## src/rtl/spi_slave_rx.sv

```systemverilog
// SPI mode-0 slave receiver: oversamples SCK/MOSI/SS_n on the core clock, assembles MSB-first
// bytes, echoes the previous byte on MISO and reports frame boundaries, counts and truncations.
module spi_slave_rx #(
    parameter int SYNC_STAGES = 2,
    parameter int CNT_W       = 8
) (
    input  logic             clk,
    input  logic             reset,
    input  logic             spi_sck,
    input  logic             spi_mosi,
    input  logic             spi_ss_n,
    output logic             spi_miso,
    output logic             spi_miso_oe,
    output logic [7:0]       spi_shift_reg,
    output logic [2:0]       spi_done,
    output logic             frame_start,
    output logic             frame_end,
    output logic             spi_err,
    output logic [CNT_W-1:0] byte_count
);

    typedef enum logic [0:0] {
        ST_IDLE   = 1'b0,
        ST_ACTIVE = 1'b1
    } state_t;

    localparam logic [CNT_W-1:0] CNT_MAX = {CNT_W{1'b1}};
    localparam logic [CNT_W-1:0] CNT_ONE = {{(CNT_W-1){1'b0}}, 1'b1};

    logic [SYNC_STAGES-1:0] r_sck_sync;
    logic [SYNC_STAGES-1:0] r_mosi_sync;
    logic [SYNC_STAGES-1:0] r_ss_sync;
    logic                   r_sck_hist;
    logic                   r_ss_hist;

    state_t                 r_state;
    state_t                 w_state_nxt;

    logic [2:0]             r_bit_cnt;
    logic [2:0]             w_bit_cnt_nxt;
    logic [7:0]             r_rx;
    logic [7:0]             w_rx_nxt;
    logic [7:0]             r_tx;
    logic [7:0]             r_shift_reg;
    logic                   r_byte_pulse;
    logic [2:0]             r_spi_done;
    logic                   r_miso;
    logic                   r_miso_oe;
    logic                   r_frame_start;
    logic                   r_frame_end;
    logic                   r_spi_err;
    logic [CNT_W-1:0]       r_byte_count;

    logic                   w_sck_s;
    logic                   w_ss_s;
    logic                   w_mosi;
    logic                   w_sck_rise;
    logic                   w_sck_fall;
    logic                   w_ss_fall;
    logic                   w_ss_rise;
    logic                   w_frame_start;
    logic                   w_frame_end;
    logic                   w_spi_err;
    logic                   w_byte_done;

    assign w_sck_s    = r_sck_sync[SYNC_STAGES-1];
    assign w_ss_s     = r_ss_sync[SYNC_STAGES-1];
    assign w_mosi     = r_mosi_sync[SYNC_STAGES-1];
    assign w_sck_rise = w_sck_s & ~r_sck_hist;
    assign w_sck_fall = ~w_sck_s & r_sck_hist;
    assign w_ss_fall  = ~w_ss_s & r_ss_hist;
    assign w_ss_rise  = w_ss_s & ~r_ss_hist;
    assign w_rx_nxt   = {r_rx[6:0], w_mosi};

    // Input synchronisers plus one history flop for edge detection
    always_ff @(posedge clk) begin
        if (reset) begin
            r_sck_sync  <= {SYNC_STAGES{1'b0}};
            r_mosi_sync <= {SYNC_STAGES{1'b0}};
            r_ss_sync   <= {SYNC_STAGES{1'b1}};
            r_sck_hist  <= 1'b0;
            r_ss_hist   <= 1'b1;
        end else begin
            r_sck_sync  <= {r_sck_sync[SYNC_STAGES-2:0], spi_sck};
            r_mosi_sync <= {r_mosi_sync[SYNC_STAGES-2:0], spi_mosi};
            r_ss_sync   <= {r_ss_sync[SYNC_STAGES-2:0], spi_ss_n};
            r_sck_hist  <= w_sck_s;
            r_ss_hist   <= w_ss_s;
        end
    end

    // Frame state register
    always_ff @(posedge clk) begin
        if (reset) begin
            r_state <= ST_IDLE;
        end else begin
            r_state <= w_state_nxt;
        end
    end

    // Next state and per-cycle frame/byte events
    always_comb begin
        w_state_nxt   = r_state;
        w_frame_start = 1'b0;
        w_frame_end   = 1'b0;
        w_spi_err     = 1'b0;
        w_byte_done   = 1'b0;
        w_bit_cnt_nxt = r_bit_cnt;
        case (r_state)
            ST_IDLE: begin
                if (w_ss_fall) begin
                    w_state_nxt   = ST_ACTIVE;
                    w_frame_start = 1'b1;
                end else begin
                    w_state_nxt   = ST_IDLE;
                end
            end
            ST_ACTIVE: begin
                if (w_sck_rise) begin
                    w_bit_cnt_nxt = r_bit_cnt + 3'd1;
                    w_byte_done   = (r_bit_cnt == 3'd7);
                end else begin
                    w_bit_cnt_nxt = r_bit_cnt;
                end
                // A byte finishing on the same cycle as SS_n rising is not a truncation
                if (w_ss_rise) begin
                    w_state_nxt = ST_IDLE;
                    w_frame_end = 1'b1;
                    w_spi_err   = (w_bit_cnt_nxt != 3'd0);
                end else begin
                    w_state_nxt = ST_ACTIVE;
                end
            end
            default: begin
                w_state_nxt = ST_IDLE;
            end
        endcase
    end

    // Receive/transmit datapath and registered outputs
    always_ff @(posedge clk) begin
        if (reset) begin
            r_bit_cnt     <= 3'd0;
            r_rx          <= 8'h00;
            r_tx          <= 8'h00;
            r_shift_reg   <= 8'h00;
            r_byte_pulse  <= 1'b0;
            r_spi_done    <= 3'b000;
            r_miso        <= 1'b0;
            r_miso_oe     <= 1'b0;
            r_frame_start <= 1'b0;
            r_frame_end   <= 1'b0;
            r_spi_err     <= 1'b0;
            r_byte_count  <= {CNT_W{1'b0}};
        end else begin
            r_frame_start <= w_frame_start;
            r_frame_end   <= w_frame_end;
            r_spi_err     <= w_spi_err;
            r_byte_pulse  <= w_byte_done;
            r_spi_done    <= {r_spi_done[1:0], r_byte_pulse};
            // MISO shows tx[7] on each SCK fall and then shifts, so the MSB already on the
            // line at frame start is pre-consumed, while a freshly loaded byte is not.
            if (w_frame_start) begin
                r_bit_cnt    <= 3'd0;
                r_byte_count <= {CNT_W{1'b0}};
                r_tx         <= {r_shift_reg[6:0], 1'b0};
                r_miso       <= r_shift_reg[7];
                r_miso_oe    <= 1'b1;
            end else if (r_state == ST_ACTIVE) begin
                r_bit_cnt <= w_frame_end ? 3'd0 : w_bit_cnt_nxt;
                if (w_sck_rise) begin
                    r_rx <= w_rx_nxt;
                    if (w_byte_done) begin
                        r_shift_reg <= w_rx_nxt;
                        r_tx        <= w_rx_nxt;
                        if (r_byte_count != CNT_MAX) begin
                            r_byte_count <= r_byte_count + CNT_ONE;
                        end
                    end
                end else if (w_sck_fall) begin
                    r_miso <= r_tx[7];
                    r_tx   <= {r_tx[6:0], 1'b0};
                end
                if (w_frame_end) begin
                    r_miso_oe <= 1'b0;
                end
            end
        end
    end

    assign spi_miso      = r_miso;
    assign spi_miso_oe   = r_miso_oe;
    assign spi_shift_reg = r_shift_reg;
    assign spi_done      = r_spi_done;
    assign frame_start   = r_frame_start;
    assign frame_end     = r_frame_end;
    assign spi_err       = r_spi_err;
    assign byte_count    = r_byte_count;

endmodule

```

## config.mk

```make
export PLATFORM = asap7
export DESIGN_NAME = spi_slave_rx
export DESIGN_NICKNAME = d
export VERILOG_FILES = /design/src/rtl/spi_slave_rx.sv
export SDC_FILE = /design/constraint.sdc
export NUM_CORES = 1
export LEC_CHECK = 0
export BUFFER_PORTS_ARGS = -buffer_cell BUFx2_ASAP7_75t_R
export CAP_MARGIN = 25
export CELL_PAD_IN_SITES_DETAIL_PLACEMENT = 0
export CELL_PAD_IN_SITES_GLOBAL_PLACEMENT = 1
export CORE_MARGIN = 2.5
export CORE_UTILIZATION = 42
export CORNER = TC
export DETAILED_ROUTE_END_ITERATION = 7
export PLACE_DENSITY = 0.87
export REMOVE_ABC_BUFFERS = 1
export SKIP_CTS_REPAIR_TIMING = 1
export SLEW_MARGIN = 0
export SYNTH_ARGS = -nofsm -noshare
export SYNTH_HDL_FRONTEND = slang
export SYNTH_SLANG_ARGS = --single-unit
```

## constraint.sdc

```tcl
# times in ps, capacitances in fF
create_clock -name clk -period 260 [get_ports clk]
set_input_delay 13 -clock clk [delete_from_list [all_inputs] [get_ports clk]]
set_output_delay 13 -clock clk [all_outputs]
set_load 0.5 [all_outputs]
```

After elaboration in Yosys (flattened, before gate mapping):

Cells that the tools add are included.

* add/subtract/negate cells: 2
* multiply operators: 0
* div/mod/pow operators: 0
* order comparisons: 0
* equality and inequality tests: 5
* shift-type cells: 0
* muxes and demuxes: 23
* bitwise operators: 11
* reductions and logical operators: 15

Operator list (count)
* $mux W8: 5
* $mux W1: 14
* $reduce_and A3 Y1: 4
* $mux W3: 3
* $add A8 B1 Y8 const B: 1
* $ne A8 B8 Y1 const B: 1
* $reduce_and A4 Y1: 2
* $reduce_bool A2 Y1: 4
* $not A1 Y1: 7
* $reduce_bool A3 Y1: 2
* $and A1 B1 Y1: 4
* $ne A2 B1 Y1 const B: 2
* $add A3 B1 Y3 const B: 1
* $eq A3 B3 Y1 const B: 1
* $ne A3 B1 Y1 const B: 1
* $reduce_or A3 Y1: 1
* $pmux W1 S2: 1
* $reduce_and A2 Y1: 1
* $reduce_or A2 Y1: 1

* bits in registers: 52
* bits in latches: 0
* memory bits (writable): 0
* ROM bits: 0
* input port bits: 5
* memories: 0

Longest topological paths before layout:

Gate-level depths: netlist (run 1).

* depth in word-level cells: 8
* depth in mapped cells: 6
* depth with buffers taken out: 4

Worst setup path before layout (run 1):

Ideal clock, no wire load.

* path kind: reg2reg
* start point: register r_bit_cnt[1]
* end point: register r_byte_count[6], in the netlist byte_count[6]
* arrival: 239.6 ps
* required time: 240.1 ps
* setup slack: 0.5 ps
* cell stages (with the launch flop): 6
* clock period less this slack: 259.5 ps
* path through: DFFHQNx1 > OR3x1 > OR4x1 > BUFx6f > OR4x1 > AOI221x1

* word-level cells in the longest chain between the ends: 4

Ends and longest elaborated chain
* start, declared: line 39 `logic [2:0] r_bit_cnt;`
* start signal, assigned: line 170 `r_bit_cnt <= w_frame_end ? 3'd0 : w_bit_cnt_nxt;`
* $eq A3 B3 Y1: line 121 `w_byte_done = (r_bit_cnt == 3'd7);`
* $mux W1: line 119 `if (w_sck_rise) begin`
* $mux W1: line 109 `case (r_state)`
* $reduce_and A4 Y1 (no source line)
* end signal, assigned: line 154 `r_byte_count <= {CNT_W{1'b0}};`
* end signal, assigned: line 165 `r_byte_count <= {CNT_W{1'b0}};`
* end signal, assigned: line 177 `r_byte_count <= r_byte_count + CNT_ONE;`
* end, declared: line 52 `logic [CNT_W-1:0] r_byte_count;`

No other way between the ends.
A chain may end at the register's enable or synchronous reset.

Final worst setup path (run 1):

* start point: register r_bit_cnt[2]
* end point: register r_tx[4]

* word-level cells in the longest chain between the ends: 5

Ends and longest elaborated chain
* $eq A3 B3 Y1: line 121
* $mux W1: line 119
* $mux W1: line 109
* $ne A3 B1 Y1 (no source line)
* $reduce_and A3 Y1 (no source line)
* end signal, assigned: line 166 `r_tx <= {r_shift_reg[6:0], 1'b0};`
* end signal, assigned: line 175 `r_tx <= w_rx_nxt;`
* end signal, assigned: line 182 `r_tx <= {r_tx[6:0], 1'b0};`
* end, declared: line 43 `logic [7:0] r_tx;`

No other way between the ends.

==> run summary, run 1 <==
SYNTH
------------------------------------------------------------------------------------------
Number of flip-flops and latches in the synthesized netlist                             52
Combinational family with the most area after synthesis                       compound AO/OA/AOI/OAI gates
Warning count from the yosys run                                                         1
Commonest cells post-synth                                                    DFFHQNx1_ASAP7_75t_R (52), INVx1_ASAP7_75t_R (41), AO21x1_ASAP7_75t_R (20), NAND2x1_ASAP7_75t_R (20), OA211x2_ASAP7_75t_R (20)
Post-synthesis compound-gate area fraction                                          0.2482
Post-synth cell types                                                                   26
Post-synth design cell area                                                     34.31 um^2
Cell taking the most area after synthesis                                     DFFHQNx1_ASAP7_75t_R
Synth top area cells                                                          DFFHQNx1_ASAP7_75t_R (44%), OA211x2_ASAP7_75t_R (6.8%), INVx1_ASAP7_75t_R (5.2%), AO21x1_ASAP7_75t_R (5.1%), NAND2x1_ASAP7_75t_R (5.1%)
Predominant post-synthesis flop cell                                          DFFHQNx1_ASAP7_75t_R
Share of synthesized cell area in full adder, half adder and majority cells              0
Ys async rst share                                                                       0
Mean instance size in the synthesized netlist                                  0.1304 um^2
Most frequent cell after synthesis                                            DFFHQNx1_ASAP7_75t_R
Xor/xnor cell area share of the yosys netlist                                            0
Fraction of synthesized cell area taken by the top area cell type                   0.4420
Share of the yosys chip area belonging to registers                                 0.4420
Area fraction in and, or, nand and nor cells after synthesis                        0.2189
Synthesized netlist cell count                                                         263

CLOCKING
------------------------------------------------------------------------------------------
TritonCTS clock tree                                                                  done
Clock Root Buffer                                                             BUFx2_ASAP7_75t_R
Number of sinks driven by the clock tree                                                52
Clock buffer count from CTS                                                              5
Clock-pin slew of the registers on the worst-case setup and hold paths               51 ps
Clock latency on the worst-skew pair                                                 60 ps
# H-tree levels                                                                          2
Deepest clock path buffer count                                                          2

FLOORPLAN
------------------------------------------------------------------------------------------
Count of pins on the block boundary                                                     29
Die area                                                                        197.0 um^2
Row Count                                                                               32
Die Wd                                                                            14.04 um
Placeable core region                                                           77.45 um^2
Starting utilization of the core area                                               0.4430
Die height                                                                        14.04 um

GLOBAL ROUTE
------------------------------------------------------------------------------------------
Wire length of the first global-routing pass                                      1.119 mm
Residual overflow from global routing                                                    0
Overall track demand over capacity in global routing                               0.04267
Via count of the first global-routing pass                                            2253
Pin count of the biggest net entering global routing                                    18

POWER
------------------------------------------------------------------------------------------
Pwr/cell area                                                                 10600 nW/um^2
Pwr Total                                                                         435.0 uW
Worst vdd rail ir drop                                                            2.879 mV
Leak pwr                                                                        0.03851 uW

SETUP PATH
------------------------------------------------------------------------------------------
Register-to-register setup slack                                                     15 ps
Endpoint class of the critical path                                              flip-flop
Type of the worst setup path                                                       reg2reg
Crit path largest cell delay                                                         64 ps
Family with the most delay on the worst path                                  simple AND/OR/NAND/NOR gates
Startpoint class of the critical path                                            flip-flop
Data arrival time of the worst path                                                 289 ps
Required time reported for the critical path endpoint                               304 ps
Highest fanout seen on the critical path                                                16
Critical-path cell list                                                       OR3x1, OR4x1, BUFx6f, AND3x2, AOI221x1
Cell type of the slowest stage on the worst timing path                       DFFHQNx1_ASAP7_75t_R
Critical path buffers and inverters                                                      1

DRT
------------------------------------------------------------------------------------------
Routed WL per cell                                                                1.786 um
Number of vias per cell after detailed routing                                       6.558
WL final                                                                            675 um
DR iter-0 viols                                                                         71
Number of remaining DRC errors                                                           0
Wire length on M3                                                                   321 um
Routed M2 length                                                                    268 um
Iteration count of the initial detailed-routing pass                                     4
Total M4 wirelength after detailed routing                                           65 um
Routed Antenna Nets                                                                      0
Total vias in the final route                                                         2479

TIMING
------------------------------------------------------------------------------------------
Max-slew headroom at the worst pin                                                  0.7597
Worst Skew                                                                        6.731 ps
Count of pins over their slew limit                                                      0
Fraction of the cycle the final worst path needs                                    0.9428
Maximum frequency from static timing analysis                                     4080 MHz
Final setup viols                                                                        0
Final number of hold-violating endpoints                                                 0
Unrepaired setup endpoints after global routing                                         no
Final critical-path required period                                               245.1 ps
Actual transition at the worst max-transition pin                                 76.91 ps

LAYOUT
------------------------------------------------------------------------------------------
Final Util                                                                          0.5297
Nets@finish                                                                            318
N_diodes                                                                                 0
Fraction of layout cells with a size suffix above 1                                 0.3280
Area delta synth->final                                                             19.59%
Filler cells                                                                           408

STATUS
------------------------------------------------------------------------------------------
Run status                                                                       completed

JOB
------------------------------------------------------------------------------------------
Max cap viols                                                                            0

PLACEMENT
------------------------------------------------------------------------------------------
Input/output buffers                                                                    28
Routability congestion estimate                                                     0.5625
Hpwl dp                                                                           491.9 um

WORST HOLD PATH
------------------------------------------------------------------------------------------
Type of the tightest min-delay check                                                in2reg

[report_power, final]
| part | internal, uW | switching (uW) | leakage [uW] |
|---|---|---|---|
| registers | 240 | 3.29 | 0.0114 |
| logic | 15.8 | 17.5 | 0.0256 |
| clock network | 77.0 | 81.2 | 0.00151 |
| total | 333 | 102 | 0.0385 |
[area by class of cell]
type	instances	area (um^2)	area share
clock inverter	1	0.3208	0.007818
multi-input combinational	153	16.04	0.3909
inverter	42	1.852	0.04513
timing repair buffer	59	4.782	0.1166
clock buffer	7	1.006	0.02452
sequential	52	15.16	0.3696
tap	64	1.866	0.04549
[layer usage]
metal / vias up / GRT usage / share of wire
M5: 0 / 0.009645 / 0.030
M7: - / 0 / 0
M3: 141 / 0.08272 / 0.48
M1: 1010 / - / -
M2: 1304 / 0.09615 / 0.40
M4: 24 / 0.01813 / 0.096
M6: 0 / 0 / 0
[worst min-delay path, delay by kind of cell]
family                 cells  cell delay, ps
buffers and inverters      3              57
and+or+nand+nor            1              14
[final timing paths]
kind,cells after the start,startpoint,endpoint
max,5,r_bit_cnt[2]$_SDFFE_PP0P_,r_tx[4]$_SDFFE_PP0P_
max reg2reg,5,r_bit_cnt[2]$_SDFFE_PP0P_,r_tx[4]$_SDFFE_PP0P_
min reg2reg,1,r_ss_sync[0]$_SDFF_PP1_,r_ss_sync[1]$_SDFF_PP1_
min,4,reset,r_sck_sync[1]$_SDFF_PP0_
[stage by stage]
| stage | cell area, um^2 | TNS [ps] | setup WS, ps | hold WS (ps) | instances |
|---|---|---|---|---|---|
| final | 41.03 | 0 | 14.88 | 3.965 | 378 |
| after CTS | 40.28 | 0 | 7.899 | -38.62 | 368 |
| after global routing | 41.03 | 0 | 8.845 | 2.788 | 378 |
| after global placement | 38.96 | 0 | 19.50 | 35.73 | 360 |
| after floorplan | 33.04 | -1156 | -57.75 | 7.709 | 247 |
| after detailed placement | 38.96 | 0 | 16.50 | 36.05 | 360 |
[cells by family (layout without fill, tap and decap cells)]
group           after synthesis  in the layout
simple gates                 83             83
flops                        52             52
buf+inv                      58            109
compound gates               70             70
[cells in the final DEF, fill, tap and decap left out]
| cell type | instances |
|---|---|
| INVx2_ASAP7_75t_R | 1 |
| AND4x1_ASAP7_75t_R | 1 |
| BUFx2_ASAP7_75t_R | 43 |
| AO21x1_ASAP7_75t_R | 20 |
| NOR2x1_ASAP7_75t_R | 15 |
| AND3x2_ASAP7_75t_R | 1 |
| BUFx3_ASAP7_75t_R | 18 |
| AND5x1_ASAP7_75t_R | 1 |
| AOI21x1_ASAP7_75t_R | 6 |
| OA211x2_ASAP7_75t_R | 20 |
| AO22x1_ASAP7_75t_R | 1 |
| BUFx10_ASAP7_75t_R | 1 |
| OR5x1_ASAP7_75t_R | 3 |
| AND3x1_ASAP7_75t_R | 9 |
| OA21x2_ASAP7_75t_R | 4 |
| AOI221x1_ASAP7_75t_R | 8 |
| BUFx6f_ASAP7_75t_R | 3 |
| AO221x1_ASAP7_75t_R | 6 |
| OAI21x1_ASAP7_75t_R | 2 |
| CKINVDCx5p33_ASAP7_75t_R | 1 |
| AO32x1_ASAP7_75t_R | 2 |
| BUFx24_ASAP7_75t_R | 1 |
| NAND2x1_ASAP7_75t_R | 20 |
| OA31x2_ASAP7_75t_R | 1 |
| OR4x1_ASAP7_75t_R | 8 |
| OR2x2_ASAP7_75t_R | 2 |
| INVx1_ASAP7_75t_R | 41 |
| AND2x2_ASAP7_75t_R | 7 |
| DFFHQNx1_ASAP7_75t_R | 52 |
| OR3x1_ASAP7_75t_R | 16 |
Note: power is estimated with default switching activity, not from simulation.
==> run 2, diff against run 1 <==
- ABC_AREA: unset -> 1
==> run 2 against run 1 <==
Net effect: non-clock buffer count down 4; wire length down 1.3%; clock skew about the same; synthesized area up 13%; flip-flop and latch count unchanged; sequential power about the same; count of clock-buffer cells in the layout unchanged; utilization down 1.7 points; worst setup slack worse by 1.6 ps; fmax down 0.65%; hold slack better by 0.83 ps.
==> run summary, run 2 <==
STATUS
------------------------------------------------------------------------------------------
Run status                                                                       completed

SYNTH
------------------------------------------------------------------------------------------
Combinational family with the most area after synthesis                       simple AND/OR/NAND/NOR gates
Share of synthesized cell area in full adder, half adder and majority cells              0   unchanged
Xor/xnor cell area share of the yosys netlist                                      0.02491   +0.02491
Most frequent cell after synthesis                                            NOR2x1_ASAP7_75t_R
Synthesized netlist cell count                                                         309   +17%
Post-synth design cell area                                                     38.64 um^2   +13%
Post-synth cell types                                                                   23   -12%
Cell taking the most area after synthesis                                     DFFHQNx1_ASAP7_75t_R
Fraction of synthesized cell area taken by the top area cell type                   0.3925   -0.04954
Synth top area cells                                                          DFFHQNx1_ASAP7_75t_R (39%), NOR2x1_ASAP7_75t_R (14%), NAND2x1_ASAP7_75t_R (10%), AOI21x1_ASAP7_75t_R (7.8%), OAI21x1_ASAP7_75t_R (5.1%)
Share of the yosys chip area belonging to registers                                 0.3925   -0.04954
Mean instance size in the synthesized netlist                                  0.1250 um^2   -4.1%
Area fraction in and, or, nand and nor cells after synthesis                        0.3238   +0.1049
Predominant post-synthesis flop cell                                          DFFHQNx1_ASAP7_75t_R
Post-synthesis compound-gate area fraction                                          0.1740   -0.07423
Number of flip-flops and latches in the synthesized netlist                             52   unchanged
Warning count from the yosys run                                                         1   unchanged
Ys async rst share                                                                       0   unchanged
Commonest cells post-synth                                                    NOR2x1_ASAP7_75t_R (62), DFFHQNx1_ASAP7_75t_R (52), NAND2x1_ASAP7_75t_R (44)

DRT
------------------------------------------------------------------------------------------
Routed Antenna Nets                                                                      0   unchanged
Routed M2 length                                                                    284 um   +6.0%
Iteration count of the initial detailed-routing pass                                     2   -2
WL final                                                                            666 um   -1.3%
Wire length on M3                                                                   312 um   -2.8%
Routed WL per cell                                                                1.556 um   -13%
DR iter-0 viols                                                                         30   -58%
Number of remaining DRC errors                                                           0   unchanged
Total M4 wirelength after detailed routing                                           56 um   -14%
Total vias in the final route                                                         2403   -3.1%
Number of vias per cell after detailed routing                                       5.614   -14%

TIMING
------------------------------------------------------------------------------------------
Fraction of the cycle the final worst path needs                                    0.9489   +0.006133
Final setup viols                                                                        0   unchanged
Count of pins over their slew limit                                                      0   unchanged
Maximum frequency from static timing analysis                                     4053 MHz   -0.65%
Final number of hold-violating endpoints                                                 0   unchanged
Worst Skew                                                                        6.760 ps   +0.02912 ps
Max-slew headroom at the worst pin                                                  0.6316   -0.1280
Actual transition at the worst max-transition pin                                 117.9 ps   +40.97 ps
Unrepaired setup endpoints after global routing                                         no
Final critical-path required period                                               246.7 ps   +1.595 ps
Worst hold-check slack                                                            4.794 ps   +0.8293 ps

PLACEMENT
------------------------------------------------------------------------------------------
Input/output buffers                                                                    28   unchanged
Routability congestion estimate                                                     0.5298   -5.8%
Hpwl dp                                                                           512.5 um   +4.2%

SETUP PATH
------------------------------------------------------------------------------------------
Data arrival time of the worst path                                                 292 ps   +3 ps
Endpoint class of the critical path                                              flip-flop
Type of the worst setup path                                                       reg2reg
Required time reported for the critical path endpoint                               306 ps   +2 ps
Startpoint class of the critical path                                            flip-flop
Register-to-register setup slack                                                     13 ps   -2 ps
Critical R2R Capture                                                          r_tx[7]$_SDFFE_PP0P_
Highest fanout seen on the critical path                                                 8   -8
Worst reg2reg startpoint                                                      r_sck_sync[1]$_SDFF_PP0_
Number of cells on the worst reg-to-reg path                                             7   +2

GLOBAL ROUTE
------------------------------------------------------------------------------------------
Overall track demand over capacity in global routing                               0.03936   -0.003306
Residual overflow from global routing                                                    0   unchanged
Wire length of the first global-routing pass                                      1.106 mm   -1.2%
Pin count of the biggest net entering global routing                                    27   +9
Via count of the first global-routing pass                                            2378   +5.5%

CLOCKING
------------------------------------------------------------------------------------------
Number of sinks driven by the clock tree                                                52   unchanged
TritonCTS clock tree                                                                  done
Clock Root Buffer                                                             BUFx2_ASAP7_75t_R
Clock-pin slew of the registers on the worst-case setup and hold paths               48 ps   -3 ps
Clock buffer count from CTS                                                              5   unchanged
Clock latency on the worst-skew pair                                                 59 ps   about the same
# H-tree levels                                                                          2   unchanged
Deepest clock path buffer count                                                          2   unchanged

LAYOUT
------------------------------------------------------------------------------------------
Nets@finish                                                                            364   +14%
Most common cell after layout, fill and taps aside                            NOR2x1_ASAP7_75t_R
Filler cells                                                                           489   +20%
Fraction of layout cells with a size suffix above 1                                 0.2500   -0.07803
Most frequent cells in the layout                                             NOR2x1_ASAP7_75t_R (62), DFFHQNx1_ASAP7_75t_R (52), NAND2x1_ASAP7_75t_R (44), BUFx2_ASAP7_75t_R (44), INVx1_ASAP7_75t_R (41)
N_diodes                                                                                 0   unchanged
Area delta synth->final                                                             15.70%
Final Util                                                                          0.5124   -0.01738

POWER
------------------------------------------------------------------------------------------
Leak pwr                                                                        0.04097 uW   +6.4%
Worst vdd rail ir drop                                                            3.063 mV   +6.4%
Pwr/cell area                                                                 8859 nW/um^2   -16%

WORST HOLD PATH
------------------------------------------------------------------------------------------
Type of the tightest min-delay check                                                in2reg
Hold Path Origin                                                                     reset
Worst hold stages                                                                        4   unchanged
Endpoint, Worst Hold                                                          spi_miso$_SDFFE_PP0P_

FLOORPLAN
------------------------------------------------------------------------------------------
Placeable core region                                                           87.25 um^2   +13%
Die height                                                                        14.59 um   +3.9%
Row Count                                                                               34   +6.3%
Die area                                                                        212.9 um^2   +8.0%
Count of pins on the block boundary                                                     29   unchanged
Starting utilization of the core area                                               0.4428   about the same
Die Wd                                                                            14.59 um   +3.9%

JOB
------------------------------------------------------------------------------------------
Max cap viols                                                                            0   unchanged

==> run 2: cell types whose count changed in the layout (fill, tap and decap cells not counted), moves of 15 or more <==
cell                 delta
OAI21x1_ASAP7_75t_R    +15
OA211x2_ASAP7_75t_R    -19
NAND2x1_ASAP7_75t_R    +24
NOR2x1_ASAP7_75t_R     +47
AOI21x1_ASAP7_75t_R    +20
==> run 2: stage by stage <==
step | total power, uW | std cells | TNS [ps] | instance area [um^2] | worst slack [ps]
3_5_place_dp | 288.0 | 410 | 0 | 43.24 | 17.36
5_1_grt | 405.8 | 428 | 0 | 44.70 | 0.8530
2_1_floorplan | 277.3 | 297 | -1752 | 37.50 | -91.99
4_1_cts | 395.4 | 418 | 0 | 43.96 | 8.983
6_report | 396.0 | 428 | 0 | 44.70 | 13.29
3_3_place_gp | 287.8 | 410 | 0 | 43.24 | 19.95
==> run 2: worst max-delay path by stage <==
stage                             startpoint                    endpoint  slack, ps  cells past startpoint
global placement    r_sck_sync[1]$_SDFF_PP0_  byte_count[5]$_SDFFE_PP0P_         20                      7
CTS                 r_sck_sync[1]$_SDFF_PP0_        r_tx[6]$_SDFFE_PP0P_          9                      8
floorplan                 r_state$_SDFF_PP0_        r_tx[7]$_SDFFE_PP0P_        -92                      7
global route         r_ss_sync[1]$_SDFF_PP1_  byte_count[0]$_SDFFE_PP0P_        0.9                      5
detailed placement  r_sck_sync[1]$_SDFF_PP0_  byte_count[5]$_SDFFE_PP0P_         17                      7
finish              r_sck_sync[1]$_SDFF_PP0_        r_tx[7]$_SDFFE_PP0P_         13                      7
==> run 2: layer usage <==
metal,vias up,part of all wire,track usage
M7,-,0,0
M6,0,0,0
M5,0,0.020,0.007361
M3,70,0.47,0.07763
M4,15,0.084,0.01835
M1,1043,-,-
M2,1275,0.43,0.08746
==> run 2: final cells by class <==
type | count | area [um^2] | area share
well taps | 68 | 1.983 | 0.04436
repair buffers | 55 | 4.491 | 0.1005
clock inverters | 1 | 0.07290 | 0.001631
flip-flops and latches | 52 | 15.16 | 0.3392
multi-input cells | 200 | 20.19 | 0.4517
clock buffers | 7 | 0.6415 | 0.01435
inverters | 45 | 2.158 | 0.04827
==> run 2: power by group <==
| part | internal, uW | total [uW] | switching, uW |
|---|---|---|---|
| combinational | 13.7 | 37.0 | 23.3 |
| clock | 41.2 | 117 | 75.4 |
| sequential | 239 | 242 | 3.12 |
==> run 2: critical path: stages, from the launching register on <==
cell                  delay, ps
DFFHQNx1_ASAP7_75t_R         82
NAND2x1_ASAP7_75t_R          26
NOR2x1_ASAP7_75t_R           18
NOR2x1_ASAP7_75t_R           23
NAND2x2_ASAP7_75t_R          29
INVx6_ASAP7_75t_R            20
NOR2x1_ASAP7_75t_R           21
NOR2x2_ASAP7_75t_R           11
==> run 2: logic make-up after synthesis <==
family                 Yosys count
XOR/XNOR                         6
AO/OA/AOI/OAI                   62
flip-flops                      52
buffers and inverters           57
AND/OR/NAND/NOR                132
==> run 3, diff against run 2 <==
- HOLD_SLACK_MARGIN: unset -> 2.0
- clock period: 260 -> 220 ps (I/O delays scaled with it)
==> run 3 against run 2 <==
Net effect: the flow now finishes with violations (negative setup slack); combinational power up 58%; utilization up 5.1 points; cell area up 9.9%; flip-flop and latch count unchanged; critical path type unchanged; largest power group unchanged.
==> run summary, run 3 (same netlist as run 2, synthesis figures left out) <==
DRT
-------------------------------------------------------------------------------------
DR iter-0 viols                                                                    36   +20%
Number of vias per cell after detailed routing                                  5.468   -2.6%
Routed Antenna Nets                                                                 0   unchanged
Routed WL per cell                                                           1.502 um   -3.5%
WL final                                                                       700 um   +5.1%
Total M4 wirelength after detailed routing                                      56 um   unchanged
Topmost layer with routed signal wires                                             M5
Total vias in the final route                                                    2548   +6.0%
Routed M2 length                                                               298 um   +4.9%
Number of remaining DRC errors                                                      0   unchanged
Wire length on M3                                                              332 um   +6.4%
Iteration count of the initial detailed-routing pass                                4   +2

POWER
-------------------------------------------------------------------------------------
Pwr/cell area                                                            9798 nW/um^2   +11%
Clock power frac                                                                0.284   -0.011
Logic gate share of total power                                                 0.122   +0.029
Internal power                                                               358.3 uW   +22%
Worst vdd rail ir drop                                                       3.153 mV   +2.9%
Leak pwr                                                                   0.05010 uW   +22%
Switching power share of the total                                             0.2553   -0.001897
Sequential Power Share                                                          0.594   -0.018
Power dissipated by switching net loads                                      122.9 uW   +21%

TIMING
-------------------------------------------------------------------------------------
Fraction of the cycle the final worst path needs                                1.062   +0.1128
Count of pins over their slew limit                                                 0   unchanged
Final number of hold-violating endpoints                                            0   unchanged
Max-slew headroom at the worst pin                                             0.7880   +0.1564
Worst hold-check slack                                                       9.152 ps   +4.358 ps
Worst-case setup margin in the final layout                                 -13.57 ps   -26.85 ps
Final critical-path required period                                          233.6 ps   -13.15 ps
Maximum frequency from static timing analysis                                4281 MHz   +5.6%
Unrepaired setup endpoints after global routing                                   yes
Worst Skew                                                                   5.910 ps   -0.8504 ps
Final setup viols                                                                  27   +27
Actual transition at the worst max-transition pin                            67.84 ps   -50.04 ps

SETUP PATH
-------------------------------------------------------------------------------------
Data arrival time of the worst path                                            280 ps   -13 ps
Required time reported for the critical path endpoint                          266 ps   -40 ps
Register-to-register setup slack                                               -14 ps   -27 ps
Worst reg2reg startpoint                                                 r_state$_SDFF_PP0_
Critical R2R Capture                                                     r_tx[1]$_SDFFE_PP0P_
Endpoint class of the critical path                                         flip-flop
Type of the worst setup path                                                  reg2reg
Number of cells on the worst reg-to-reg path                                        7   unchanged
Startpoint class of the critical path                                       flip-flop
Highest fanout seen on the critical path                                            5   -3

GLOBAL ROUTE
-------------------------------------------------------------------------------------
Pin count of the biggest net entering global routing                               20   -26%
Overall track demand over capacity in global routing                          0.03997   +0.0006046
Via count of the first global-routing pass                                       2356   -0.93%
Residual overflow from global routing                                               0   unchanged
Wire length of the first global-routing pass                                 1.116 mm   +0.90%

CLOCKING
-------------------------------------------------------------------------------------
# H-tree levels                                                                     2   unchanged
Deepest clock path buffer count                                                     2   unchanged
Clock Root Buffer                                                        BUFx2_ASAP7_75t_R
Clock-pin slew of the registers on the worst-case setup and hold paths          46 ps   -2 ps
TritonCTS clock tree                                                             done
Clock buffer count from CTS                                                         5   unchanged
Number of sinks driven by the clock tree                                           52   unchanged
Clock latency on the worst-skew pair                                            59 ps   about the same

FLOORPLAN
-------------------------------------------------------------------------------------
Row Count                                                                          34   unchanged
Die Wd                                                                       14.59 um   unchanged
Die area                                                                   212.9 um^2   unchanged
Placeable core region                                                      87.25 um^2   unchanged
Die height                                                                   14.59 um   unchanged
Starting utilization of the core area                                          0.4428   unchanged
Count of pins on the block boundary                                                29   unchanged

WORST HOLD PATH
-------------------------------------------------------------------------------------
Type of the tightest min-delay check                                           in2reg
Endpoint, Worst Hold                                                     spi_miso$_SDFFE_PP0P_
Hold Path Origin                                                                reset
Worst hold stages                                                                   4   unchanged

LAYOUT
-------------------------------------------------------------------------------------
N_diodes                                                                            0   unchanged
Nets@finish                                                                       402   +10%
Area delta synth->final                                                        27.13%
Most frequent cells in the layout                                        NOR2x1_ASAP7_75t_R (62), DFFHQNx1_ASAP7_75t_R (52), BUFx2_ASAP7_75t_R (46), NAND2x1_ASAP7_75t_R (43), INVx1_ASAP7_75t_R (41)
Layout Cells excl Fill                                                            466   +8.9%
Fraction of layout cells with a size suffix above 1                            0.3266   +0.07663
Final Util                                                                     0.5630   +0.05063
Most common cell after layout, fill and taps aside                       NOR2x1_ASAP7_75t_R

PLACEMENT
-------------------------------------------------------------------------------------
Hpwl dp                                                                      528.5 um   +3.1%
Input/output buffers                                                               28   unchanged
Number of cells in the design after placement                                     436   +6.3%
Routability congestion estimate                                                0.5235   -1.2%

STATUS
-------------------------------------------------------------------------------------
Run status                                                               complete, but fails checks
Failing checks                                                           negative setup slack

JOB
-------------------------------------------------------------------------------------
Max cap viols                                                                       0   unchanged

==> run 3: cell types whose count changed in the layout (fill, tap and decap cells not counted), moves of 2 or more <==
cell / before / now
BUFx3_ASAP7_75t_R: 13 / 37
BUFx6f_ASAP7_75t_R: 4 / 13
BUFx12f_ASAP7_75t_R: 0 / 2
BUFx2_ASAP7_75t_R: 44 / 46
==> run 3: worst max-delay path, cell delays in order (launching register included) <==
cell	delay, ps
DFFHQNx1_ASAP7_75t_R	72
BUFx6f_ASAP7_75t_R	30
NOR2x2_ASAP7_75t_R	15
NAND3x2_ASAP7_75t_R	20
NAND2x2_ASAP7_75t_R	29
BUFx3_ASAP7_75t_R	27
OAI21x1_ASAP7_75t_R	11
NOR2x1_ASAP7_75t_R	14
==> run 3: metal layers <==
layer,global-route usage,vias to the layer above
M5,0.008116,0
M6,0,0
M3,0.07692,77
M1,-,1118
M7,0,-
M4,0.01928,16
M2,0.08984,1337
==> run 3: cell type report <==
class / instances / area, um^2
fill: 457 / 38.13
clock buffer: 7 / 0.6415
inverter: 45 / 2.187
sequential: 52 / 15.16
clock inverter: 1 / 0.07290
multi-input combinational: 200 / 20.38
timing repair buffer: 93 / 8.690
tap: 68 / 1.983
==> run 3: per-stage QoR <==
stage	area, um^2	power (uW)	setup WS [ps]	setup TNS [ps]
final	49.12	481.3	-13.57	-159.4
after global routing	49.12	495.4	-23.28	-415.6
after CTS	46.47	474.7	-24.65	-524.9
after detailed placement	45.75	347.9	-14.88	-302.6
after global placement	45.75	347.6	-14.02	-216.9
after floorplan	37.50	327.7	-132.0	-3072
==> run 3: how the worst max path moves through the flow <==
| stage | from | end | slack [ps] | depth (start not counted) |
|---|---|---|---|---|
| 2_1_floorplan | r_state$_SDFF_PP0_ | r_tx[7]$_SDFFE_PP0P_ | -132 | 7 |
| 3_3_place_gp | r_state$_SDFF_PP0_ | byte_count[6]$_SDFFE_PP0P_ | -14 | 7 |
| 3_5_place_dp | r_sck_sync[1]$_SDFF_PP0_ | spi_shift_reg[2]$_SDFFE_PP0P_ | -15 | 6 |
| 4_1_cts | r_sck_sync[1]$_SDFF_PP0_ | spi_shift_reg[4]$_SDFFE_PP0P_ | -25 | 6 |
| 5_1_grt | r_sck_sync[1]$_SDFF_PP0_ | r_tx[6]$_SDFFE_PP0P_ | -23 | 9 |
| 6_report | r_state$_SDFF_PP0_ | r_tx[1]$_SDFFE_PP0P_ | -14 | 7 |
==> run 3: power by group through the flow <==
stage / Combinational, uW / Sequential [uW] / Clock [uW]
2_1_floorplan: 26.5 / 301 / 0
3_3_place_gp: 48.5 / 299 / 0
3_5_place_dp: 48.8 / 299 / 0
4_1_cts: 49.0 / 286 / 140
5_1_grt: 61.3 / 286 / 148
6_report: 58.5 / 286 / 137
